### src/rtl/nav_pwm_pkg.sv
// Shared constants and types for the servo PWM output path.
// Contents: clock rate, frame length, modulation sequence length, pulse clamp limits,
//           and the 21-bit pulse-width type used for Pulse and the frame counter.
package nav_pwm_pkg;

    localparam int CLK_RATE      = 100_000_000;
    localparam int FRAME_LEN     = 2_000_000;    // 100 MHz / 50 Hz
    localparam int NUM_STATES    = 24;
    localparam int MIN_PULSE     = 100_000;      // 1.0 ms
    localparam int NEUTRAL_PULSE = 150_000;      // 1.5 ms
    localparam int MAX_PULSE     = 200_000;      // 2.0 ms

    localparam int PW_W = 21;
    typedef logic [PW_W-1:0] pulse_w_t;

endpackage

### src/rtl/servo_frame_gen.sv
// Frame timer and servo pulse generator: runs the servo frame, steps the modulation
// State once per frame at mid-frame, latches and clamps Pulse at each frame boundary,
// and drives the registered ServoOut line and a FrameStart strobe.
// Ports: CLK, RST_N (sync, active-low), Enable, Pulse[20:0] in;
//        State[4:0], ServoOut, FrameStart out (all registered).
module servo_frame_gen #(
    parameter int FRAME_LEN     = nav_pwm_pkg::FRAME_LEN,
    parameter int NUM_STATES    = nav_pwm_pkg::NUM_STATES,
    parameter int MIN_PULSE     = nav_pwm_pkg::MIN_PULSE,
    parameter int NEUTRAL_PULSE = nav_pwm_pkg::NEUTRAL_PULSE,
    parameter int MAX_PULSE     = nav_pwm_pkg::MAX_PULSE,
    parameter int ADV_POINT     = FRAME_LEN / 2
) (
    input  logic                        CLK,
    input  logic                        RST_N,
    input  logic                        Enable,
    input  nav_pwm_pkg::pulse_w_t       Pulse,
    output logic [4:0]                  State,
    output logic                        ServoOut,
    output logic                        FrameStart
);

    typedef nav_pwm_pkg::pulse_w_t pw_t;

    localparam pw_t        LAST_CNT   = pw_t'(FRAME_LEN - 1);
    localparam pw_t        ADV_CNT    = pw_t'(ADV_POINT - 1);
    localparam pw_t        MIN_W      = pw_t'(MIN_PULSE);
    localparam pw_t        NEUTRAL_W  = pw_t'(NEUTRAL_PULSE);
    localparam pw_t        MAX_W      = pw_t'(MAX_PULSE);
    localparam logic [4:0] LAST_STATE = 5'(NUM_STATES - 1);

    function automatic pw_t clamp_pulse(input pw_t p);
        if (p < MIN_W)      return MIN_W;
        else if (p > MAX_W) return MAX_W;
        else                return p;
    endfunction

    pw_t  r_cnt;
    pw_t  r_width_q;
    logic r_first_q;

    logic w_wrap;
    logic w_adv;
    pw_t  w_cnt_nxt;
    pw_t  w_width_nxt;

    always_comb begin
        w_wrap      = (r_cnt == LAST_CNT);
        w_adv       = (r_cnt == ADV_CNT);
        w_cnt_nxt   = w_wrap ? '0 : r_cnt + 1'b1;
        w_width_nxt = r_width_q;
        // Pulse is only looked at on the boundary edge; the first frame after reset
        // and any frame started while disabled run at neutral width.
        if (w_wrap) begin
            if (r_first_q || !Enable) w_width_nxt = NEUTRAL_W;
            else                      w_width_nxt = clamp_pulse(Pulse);
        end
    end

    // Outputs are derived from next-state counter/width so ServoOut rises on the
    // same edge that starts the frame, with no extra pipeline cycle.
    always_ff @(posedge CLK) begin
        if (!RST_N) begin
            r_cnt      <= LAST_CNT;
            r_width_q  <= NEUTRAL_W;
            r_first_q  <= 1'b1;
            State      <= '0;
            ServoOut   <= 1'b0;
            FrameStart <= 1'b0;
        end else begin
            r_cnt      <= w_cnt_nxt;
            r_width_q  <= w_width_nxt;
            if (w_wrap) r_first_q <= 1'b0;
            ServoOut   <= (w_cnt_nxt < w_width_nxt);
            FrameStart <= w_wrap;
            // Advancing at mid-frame keeps State stable across the boundary, giving
            // the downstream decode time to settle Pulse before it is sampled.
            if (w_adv && Enable) begin
                State <= (State == LAST_STATE) ? 5'd0 : State + 5'd1;
            end
        end
    end

endmodule

### config.mk
export PLATFORM = asap7
export DESIGN_NAME = servo_frame_gen
export DESIGN_NICKNAME = d
export VERILOG_FILES = /design/src/rtl/nav_pwm_pkg.sv /design/src/rtl/servo_frame_gen.sv
export SDC_FILE = /design/constraint.sdc
export NUM_CORES = 1
export LEC_CHECK = 0
export BUFFER_PORTS_ARGS = -buffer_cell BUFx2_ASAP7_75t_R
export CORE_UTILIZATION = 60
export CORNER = TC
export CTS_CLUSTER_DIAMETER = 15
export DETAILED_ROUTE_END_ITERATION = 12
export PLACE_DENSITY = 0.89
export SYNTH_ARGS = -nofsm -noshare
export SYNTH_HDL_FRONTEND = slang
export SYNTH_SLANG_ARGS = --single-unit
export TNS_END_PERCENT = 50
### constraint.sdc
# times in ps, capacitances in fF
create_clock -name CLK -period 1420 [get_ports CLK]
set_clock_uncertainty 15 [all_clocks]
set_input_delay 284 -clock CLK [delete_from_list [all_inputs] [get_ports CLK]]
set_output_delay 284 -clock CLK [all_outputs]
set_load 1 [all_outputs]
# == Word-level counts from Yosys, hierarchy flattened ==
# Cells that the tools add are included.
# op_classes
n_addsub,2
n_lt_le_gt_ge,3
eq_ne,3
n_mux,6
reduce_logical,3
# ops
op,count
21-bit two-way mux,5
21-bit by 1-bit adder with 21-bit output (second input constant),1
21-bit by 20-bit equality test with 1-bit output (second input constant),1
21-bit equality test (second input constant),1
21-bit by 18-bit greater-than comparator with 1-bit output (second input constant),1
21-bit by 17-bit less-than comparator with 1-bit output (second input constant),1
21-bit less-than comparator,1
5-bit by 1-bit adder with 5-bit output (second input constant),1
5-bit equality test (second input constant),1
5-bit two-way mux,1
1-bit logical AND,1
1-bit logical NOT,1
1-bit logical OR,1
# totals
ff_bits,50
out_inout_bits,7
elab_cells,23

# == Longest topological paths before layout ==
# Gate-level depths: netlist of the first run.
# logic_depth
depth_word,6
depth_mapped,12

# == Worst setup path before layout of the first run ==
# OpenSTA, ideal clock, no wires.
# synth_timing
path_type,input-to-reg
from,input port Pulse[12]
to,register ServoOut
setup_time_ps,5.7
arrival_time_ps,626.5
t_required_ps,1399.3
setup_slack_ps,772.9
cell_stages,10
path_cell_list,OR4x1 -> OR5x1 -> OA211x2 -> OA21x2 -> OA211x2 -> OR4x1 -> OR4x1 -> OA31x2 -> OA211x2 -> OA21x2
# synth_between
elab_chain_len,6
# synth_lines
element,line,rtl
from (decl),servo_frame_gen.sv:17,"input nav_pwm_pkg::pulse_w_t Pulse,"
21-bit by 18-bit greater-than comparator with 1-bit output,servo_frame_gen.sv:34,else if (p > MAX_W) return MAX_W;
21-bit two-way mux,servo_frame_gen.sv:34,
21-bit two-way mux (*),servo_frame_gen.sv:33,if (p < MIN_W) return MIN_W;
21-bit two-way mux (*),servo_frame_gen.sv:55,if (r_first_q || !Enable) w_width_nxt = NEUTRAL_W;
21-bit two-way mux (*),servo_frame_gen.sv:54,if (w_wrap) begin
21-bit less-than comparator (*),servo_frame_gen.sv:74,ServoOut <= (w_cnt_nxt < w_width_nxt);
to (signal assigned),servo_frame_gen.sv:74,
to (decl),servo_frame_gen.sv:19,"output logic ServoOut,"
# Every way passes the cells marked *; elsewhere a longest branch is shown, timed or not.
# A chain may end at the register's enable or synchronous reset.

# == Worst setup path after layout of the first run ==
# Same ends and word-level chain as after synthesis.

==> results of run 1 <==
report_power, final:
part           internal, uW  switching [uW]  total [uW]
sequential             48.0            5.15        53.2
combinational          26.0            26.0        52.0
clock                  5.19            12.7        17.9
total                  79.2            43.8         123
cells in the mapped netlist, drive strengths merged, types with 2 or more instances:
cell and count:
AOI211 3, AO21 19, NAND2 29, DFFHQN 50
AND2 26, INV 38, AOI21 8, OAI21 12
AO22 9, XOR2 10, NAND3 2, OR3 22
OR2 17, OR5 6, AND4 8, MAJ 8
AND5 2, OA211 7, BUF 11, AOI22 2
NOR3 3, XNOR2 18, NOR2 16, OR4 16
AND3 12, OA21 12
per-stage QoR:
| step | hold WS, ps | std cells |
|---|---|---|
| 3_3_place_gp | 40.1 | 455 |
| 3_5_place_dp | 40.9 | 455 |
| 6_report | 39.6 | 462 |
| 5_1_grt | 41.7 | 462 |
| 2_1_floorplan | 37.8 | 371 |
| 4_1_cts | 40.1 | 462 |
cell families after synthesis:
logic type,after synthesis,share of synthesized area (%)
XOR/XNOR,28,9.69
buffers and inverters,49,5.35
flip-flops,50,31.4
AND/OR/NAND/NOR,159,32.1
adder cells (fa/ha/maj),8,2.26
AO/OA/AOI/OAI,77,19.2
flip-flops by register name (all words and copies together) (netlist names):
register and cells:
FrameStart 1, r_cnt 21, State 5, ServoOut 1, r_width_q 21, r_first_q 1
per-layer routing:
| metal | GRT usage [%] | share of wire, % | up-vias |
|---|---|---|---|
| M6 | 0 | 0 | 0 |
| M4 | 1.82 | 9.8 | 35 |
| M5 | 2.96 | 3.5 | 0 |
| M1 | - | - | 1342 |
| M2 | 21.2 | 36 | 1812 |
| M7 | 0 | 0 | - |
| M3 | 19.6 | 50 | 209 |
layout make-up:
class | count | share of cell area (%)
multi-input combinational | 272 | 58.3
sequential | 50 | 29.0
inverter | 38 | 3.31
tap | 64 | 3.71
clock inverter | 1 | 0.145
timing repair buffer | 31 | 4.53
clock buffer | 6 | 0.958
cell usage in the layout, fill, tap and decap left out, types with 7 or more instances in the layout:
cell type,instances
DFFHQNx1,50
AOI21x1,8
BUFx2,35
AO21x1,19
AND4x1,8
XOR2x2,10
OR3x1,22
AO22x1,9
OR4x1,15
OA21x2,12
AND2x2,26
INVx1,38
OAI21x1,12
AND3x1,12
XNOR2x2,18
OR2x2,17
NAND2x1,29
MAJx2,8
OA211x2,7
NOR2x1,16
how the worst max path moves through the flow:
stage | end | slack [ps]
global route | ServoOut$_SDFF_PN0_ | 798
finish | ServoOut$_SDFF_PN0_ | 797
detailed placement | ServoOut$_SDFF_PN0_ | 736
floorplan | ServoOut$_SDFF_PN0_ | 773
CTS | ServoOut$_SDFF_PN0_ | 801
global placement | ServoOut$_SDFF_PN0_ | 745
==> metrics, run 1 <==
Total GRT Usage=9.40%; Worst Setup Start Kind=input pin; DR WL/cell=1.88 microns; # H-tree levels=2; Place WS=736 ps; unrepaired setup endpoints after global routing=no; CTS tree=done; M2 wire length=314 microns; max incr delay on CP=58 ps; Buffers on Ports=30; leak pwr=0.0467 uW; vias post-DR=3398; Final Critical Period=623 ps; clock-pin slew on the worst setup and hold paths=45 ps; Die Footprint=116 sq um; Initial DRC Count=60; post_cts resized=0; placed wire-length estimate=678 microns; Worst slew margin=49.3%; synth warn=1; Die Ht=10.8 microns; RePlAce Congestion=0.586; Setup CP Type=input pin to flip-flop; Synth Cell Area=46.4 sq um; largest net degree at the start of global routing=34; HP Class=flip-flop to flip-flop; fin area=50.2 sq um; Worst R2R End=ServoOut$_SDFF_PN0_; worst r2r src=r_cnt[0]$_SDFF_PN1_; worst-margin pin slew=162 ps; FMAX=1610 MHz; GRT overflow=0; placed inst area=49.7 sq um; ant diodes=0; Top delay family on crit path=compound AO/OA/AOI/OAI gates; cell count after synthesis=371; FFs w/ async S/R, synth=0%; Initial Util=61.3%; period utilisation layout=43.9%; area leader, netlist=DFFHQNx1; Total Routed Length=867 microns; worst setup margin=797 ps; DRC violations left=0; vias in the first global route=3149; M3 WL=435 microns; sequential area share after synthesis=31.4%; global-route wire length before repair=1.39 mm; top cells by area, synth=DFFHQNx1 (31%), XNOR2x2 (6.2%), NAND2x1 (5.5%), AND2x2 (4.9%), OR3x1 (4.2%); hold endpoint=r_first_q$_SDFFE_PN1P_; CTS sink count=50; Critical Path Slowest Stage Cell=OR5x1; cts-stage hold buffer count=0; crit end category=flip-flop; Reg2Reg Setup Slack=878 ps; # fillers=396; P&R area growth vs syn=8.37%; Most used DFF post-synth=DFFHQNx1; total of max-cap violations=0; CTS buffer count=5; worst skew pair latency=58 ps; Critical Path RT=1464 ps; nets=422; share of cells above drive strength 1=35.2%; clk buf depth=2; Die X=10.8 microns; Worst Reg2Reg Path Length in Cells=10; Root Buffer=BUFx2; crit path DAT=667 ps; status=completed; register area=14.6 sq um; area of the multi-input gates=29.3 sq um; CP max FO=5; WHS Path Cells=1; Tot Pwr=123 uW; Net Count, Synth=395; cell count along the critical path=11; WL M4=85 microns; antenna-violating nets left=0; total core area=75.6 sq um; boundary pin count=31; CP Launch Point=Pulse[12]; post-synth cell types=33; setup bufs post-CTS=0; pwr dens=2450 nW/um^2; Final Util=66.5%; CP bufs+invs=1; Synth top area share=31.4%; Hold Vio Cnt, Final=0; Mean Syn Cell Area=0.125 sq um; Setup-failing EPs final=0; drt first pass iters=4; Hold Crit Start=r_first_q$_SDFFE_PN1P_; #FFs+latches synth=50; Final Max Slew Viols=0; Max VDD drop=0.000661 V; setup_tns=0 ps; CP Cell Sequence=BUFx2 -> OR4x1 -> OR5x1 -> OA211x2 -> OA21x2 -> OA211x2 -> OR4x1 -> OR4x1 -> OA31x2 -> OA211x2 -> OA21x2; vias per cell=7.35; Row Count=32
(Power assumes the default switching activity.)
==> run 2, diff against run 1 <==
ABC_AREA = 1   (was default)
PLACE_DENSITY = 0.88   (was 0.89)
clock period = 650 ps   (was 1420 ps; I/O delays follow)
==> run 2 against run 1 <==
  * Sequential cell count did not move
  * Cell count rose by 26%
  * Wire length rose by 13%
  * First-iteration DRC count rose by 18%
  * Clock-buffer cell count rose by 1
  * Final area rose by 21%
  * Critical path type is now flip-flop to flip-flop
  * Critical endpoint unchanged
  * Largest cell class unchanged
  * Highest routed layer unchanged
==> metrics, run 2 <==
post_cts resized=0 (unchanged); Setup-failing EPs final=0 (unchanged); Synth Cell Area=56.4 sq um (was 46.4 sq um); Initial DRC Count=71 (was 60); crit end category=flip-flop (unchanged); Row Count=35 (was 32); Synth top area share=25.9% (was 31.4%); fin area=60.9 sq um (was 50.2 sq um); area leader, netlist=DFFHQNx1 (unchanged); # H-tree levels=2 (unchanged); post-synthesis adder-cell area fraction=0.465% (was 2.26%); Worst Setup Start Kind=flip-flop (was input pin); unrepaired setup endpoints after global routing=no (unchanged); crit path DAT=500 ps (was 667 ps); Final Critical Period=464 ps; Die Footprint=137 sq um (was 116 sq um); FFs w/ async S/R, synth=0% (unchanged); post-synth cell types=34 (was 33); commonest cells after routing, fill and taps aside=INVx1 (70), NAND2x1 (70), NOR2x1 (59), DFFHQNx1 (50), OAI21x1 (47) (was DFFHQNx1 (50), INVx1 (38), BUFx2 (35), NAND2x1 (29), AND2x2 (26)); sequential area share after synthesis=25.9% (was 31.4%); Max VDD drop=0.00200 V (was 0.000661 V); Final Util=66.7% (was 66.5%); cell count after synthesis=484 (was 371); drt first pass iters=3 (was 4); layer with the highest usage=M3 (was M2); nets=535 (was 422); Worst slew margin=45.3% (was 49.3%); vias in the first global route=3708 (was 3149); #FFs+latches synth=50 (unchanged); total of max-cap violations=0 (unchanged); boundary pin count=31 (unchanged); vias post-DR=3787 (was 3398); Buffers on Ports=30 (unchanged); Post-synth top cells=INVx1 (70), NAND2x1 (70), NOR2x1 (59) (was DFFHQNx1 (50), INVx1 (38), NAND2x1 (29)); status=completed (unchanged); Total Routed Length=980 microns (was 867 microns); placed inst area=59.8 sq um (was 49.7 sq um); RePlAce Congestion=0.544 (was 0.586); share of cells above drive strength 1=26.6% (was 35.2%); CP max FO=17 (was 5); Net Count, Synth=508 (was 395); P&R area growth vs syn=7.96% (was 8.37%); antenna-violating nets left=0 (unchanged); simple-gate area share of the yosys netlist=41.1% (was 32.1%); Mean Syn Cell Area=0.117 sq um (was 0.125 sq um); ant diodes=0 (unchanged); worst skew pair latency=61 ps (was 58 ps); HP Class=flip-flop to flip-flop (unchanged); clk buf depth=2 (unchanged); Compound-Gate Fraction of Synth Area=18.7% (was 19.2%); post-synthesis xor/xnor area fraction=6.00% (was 9.69%); Total GRT Usage=9.12% (was 9.40%); grt M3 use=21.0% (was 19.6%); area of the multi-input gates=37.4 sq um (was 29.3 sq um); M2 Use GR=19.3% (was 21.2%); synth warn=1 (unchanged); setup_tns=0 ps (unchanged); Final Max Slew Viols=0 (unchanged); vias per cell=6.51 (was 7.35); CTS tree=done (unchanged); period utilisation layout=71.4%; clock-pin slew on the worst setup and hold paths=50 ps (was 45 ps); Critical Path RT=686 ps (was 1464 ps); total core area=91.3 sq um (was 75.6 sq um); Most used DFF post-synth=DFFHQNx1 (unchanged); FMAX=2160 MHz; global-route wire length before repair=1.63 mm (was 1.39 mm); CTS sink count=50 (unchanged); GRT overflow=0 (unchanged); placed wire-length estimate=801 microns (was 678 microns); Die Ht=11.7 microns (was 10.8 microns); largest family of logic cells by synthesized area=simple AND/OR/NAND/NOR gates (unchanged); largest net degree at the start of global routing=38 (was 34); Die X=11.7 microns (was 10.8 microns); CTS buffer count=5 (unchanged); # fillers=465 (was 396); register area=14.6 sq um (unchanged); cts-stage hold buffer count=0 (unchanged); Root Buffer=BUFx2 (unchanged); Setup CP Type=flip-flop to flip-flop (was input pin to flip-flop); Largest regs=r_cnt x21, r_width_q x21, State x5 (unchanged); setup bufs post-CTS=0 (unchanged); Initial Util=61.7% (was 61.3%); Hold Vio Cnt, Final=0 (unchanged); top cells by area, synth=DFFHQNx1 (26%), NAND2x1 (11%), OAI21x1 (9.7%), NOR2x1 (9.2%), INVx1 (5.4%) (was DFFHQNx1 (31%), XNOR2x2 (6.2%), NAND2x1 (5.5%), AND2x2 (4.9%), OR3x1 (4.2%)); DR WL/cell=1.68 microns (was 1.88 microns); leak pwr=0.0537 uW (was 0.0467 uW); DRC violations left=0 (unchanged); pwr dens=5700 nW/um^2 (was 2450 nW/um^2); worst-margin pin slew=175 ps (was 162 ps); M4 Resource Use GR=1.47% (was 1.82%)
## run 2: layer usage
| layer | wire length, microns | vias to the layer above |
|---|---|---|
| M1 | - | 1569 |
| M2 | 349 | 2053 |
| M3 | 540 | 144 |
| M4 | 71 | 21 |
| M5 | 20 | 0 |
| M6 | 0 | 0 |
| M7 | 0 | - |
## run 2: kinds of logic (layout without fill, tap and decap cells)
logic type,count (synthesis),in the layout
flops,50,50
buf+inv,88,116
fa+ha+maj,2,2
compound gates,92,92
xor+xnor,21,21
simple gates,231,231
## run 2: stage by stage
step,total power [uW],std cells,worst slack [ps],hold slack (ps)
6_report,347,582,186,37.7
5_1_grt,358,582,168,39.3
4_1_cts,348,582,186,37.3
3_5_place_dp,289,574,150,37.7
3_3_place_gp,286,574,158,36.2
2_1_floorplan,270,484,194,35.2
## run 2: worst paths after layout
kind / from / endpoint / slack [ps] / cells past startpoint
worst min register to register: r_first_q$_SDFFE_PN1P_ / r_first_q$_SDFFE_PN1P_ / 38 / 1
worst max-delay path: r_cnt[16]$_SDFF_PN0_ / ServoOut$_SDFF_PN0_ / 186 / 14
worst max register to register: r_cnt[16]$_SDFF_PN0_ / ServoOut$_SDFF_PN0_ / 186 / 14
worst min-delay path: r_first_q$_SDFFE_PN1P_ / r_first_q$_SDFFE_PN1P_ / 38 / 1
## run 2: report_power, final
part	switching, uW	total (uW)	internal, uW
sequential	10.3	119	108
clock	31.6	62.1	30.6
combinational	105	166	61.6
## run 2: worst max-delay path, cell delays in order (launching register included)
cell and delay [ps]:
DFFHQNx1 84, INVx2 23, NOR2x1 15, NAND2x1 15
NOR2x1 21, NAND3x2 55, AOI21x1 51, NAND2x2 35
OAI21x1 27, XOR2x1 34, NAND2x2 16, OAI21x1 16
OAI21x1 16, NOR2x1 13, AOI21x1 13
## run 2: area by class of cell
class	instances	share of cell area, %
Clock buffer	7	1.65
Tap cell	70	3.35
Clock inverter	1	0.168
Sequential cell	50	23.9
Timing Repair Buffer	30	3.59
Multi-Input combinational cell	346	61.4
Inverter	78	5.91
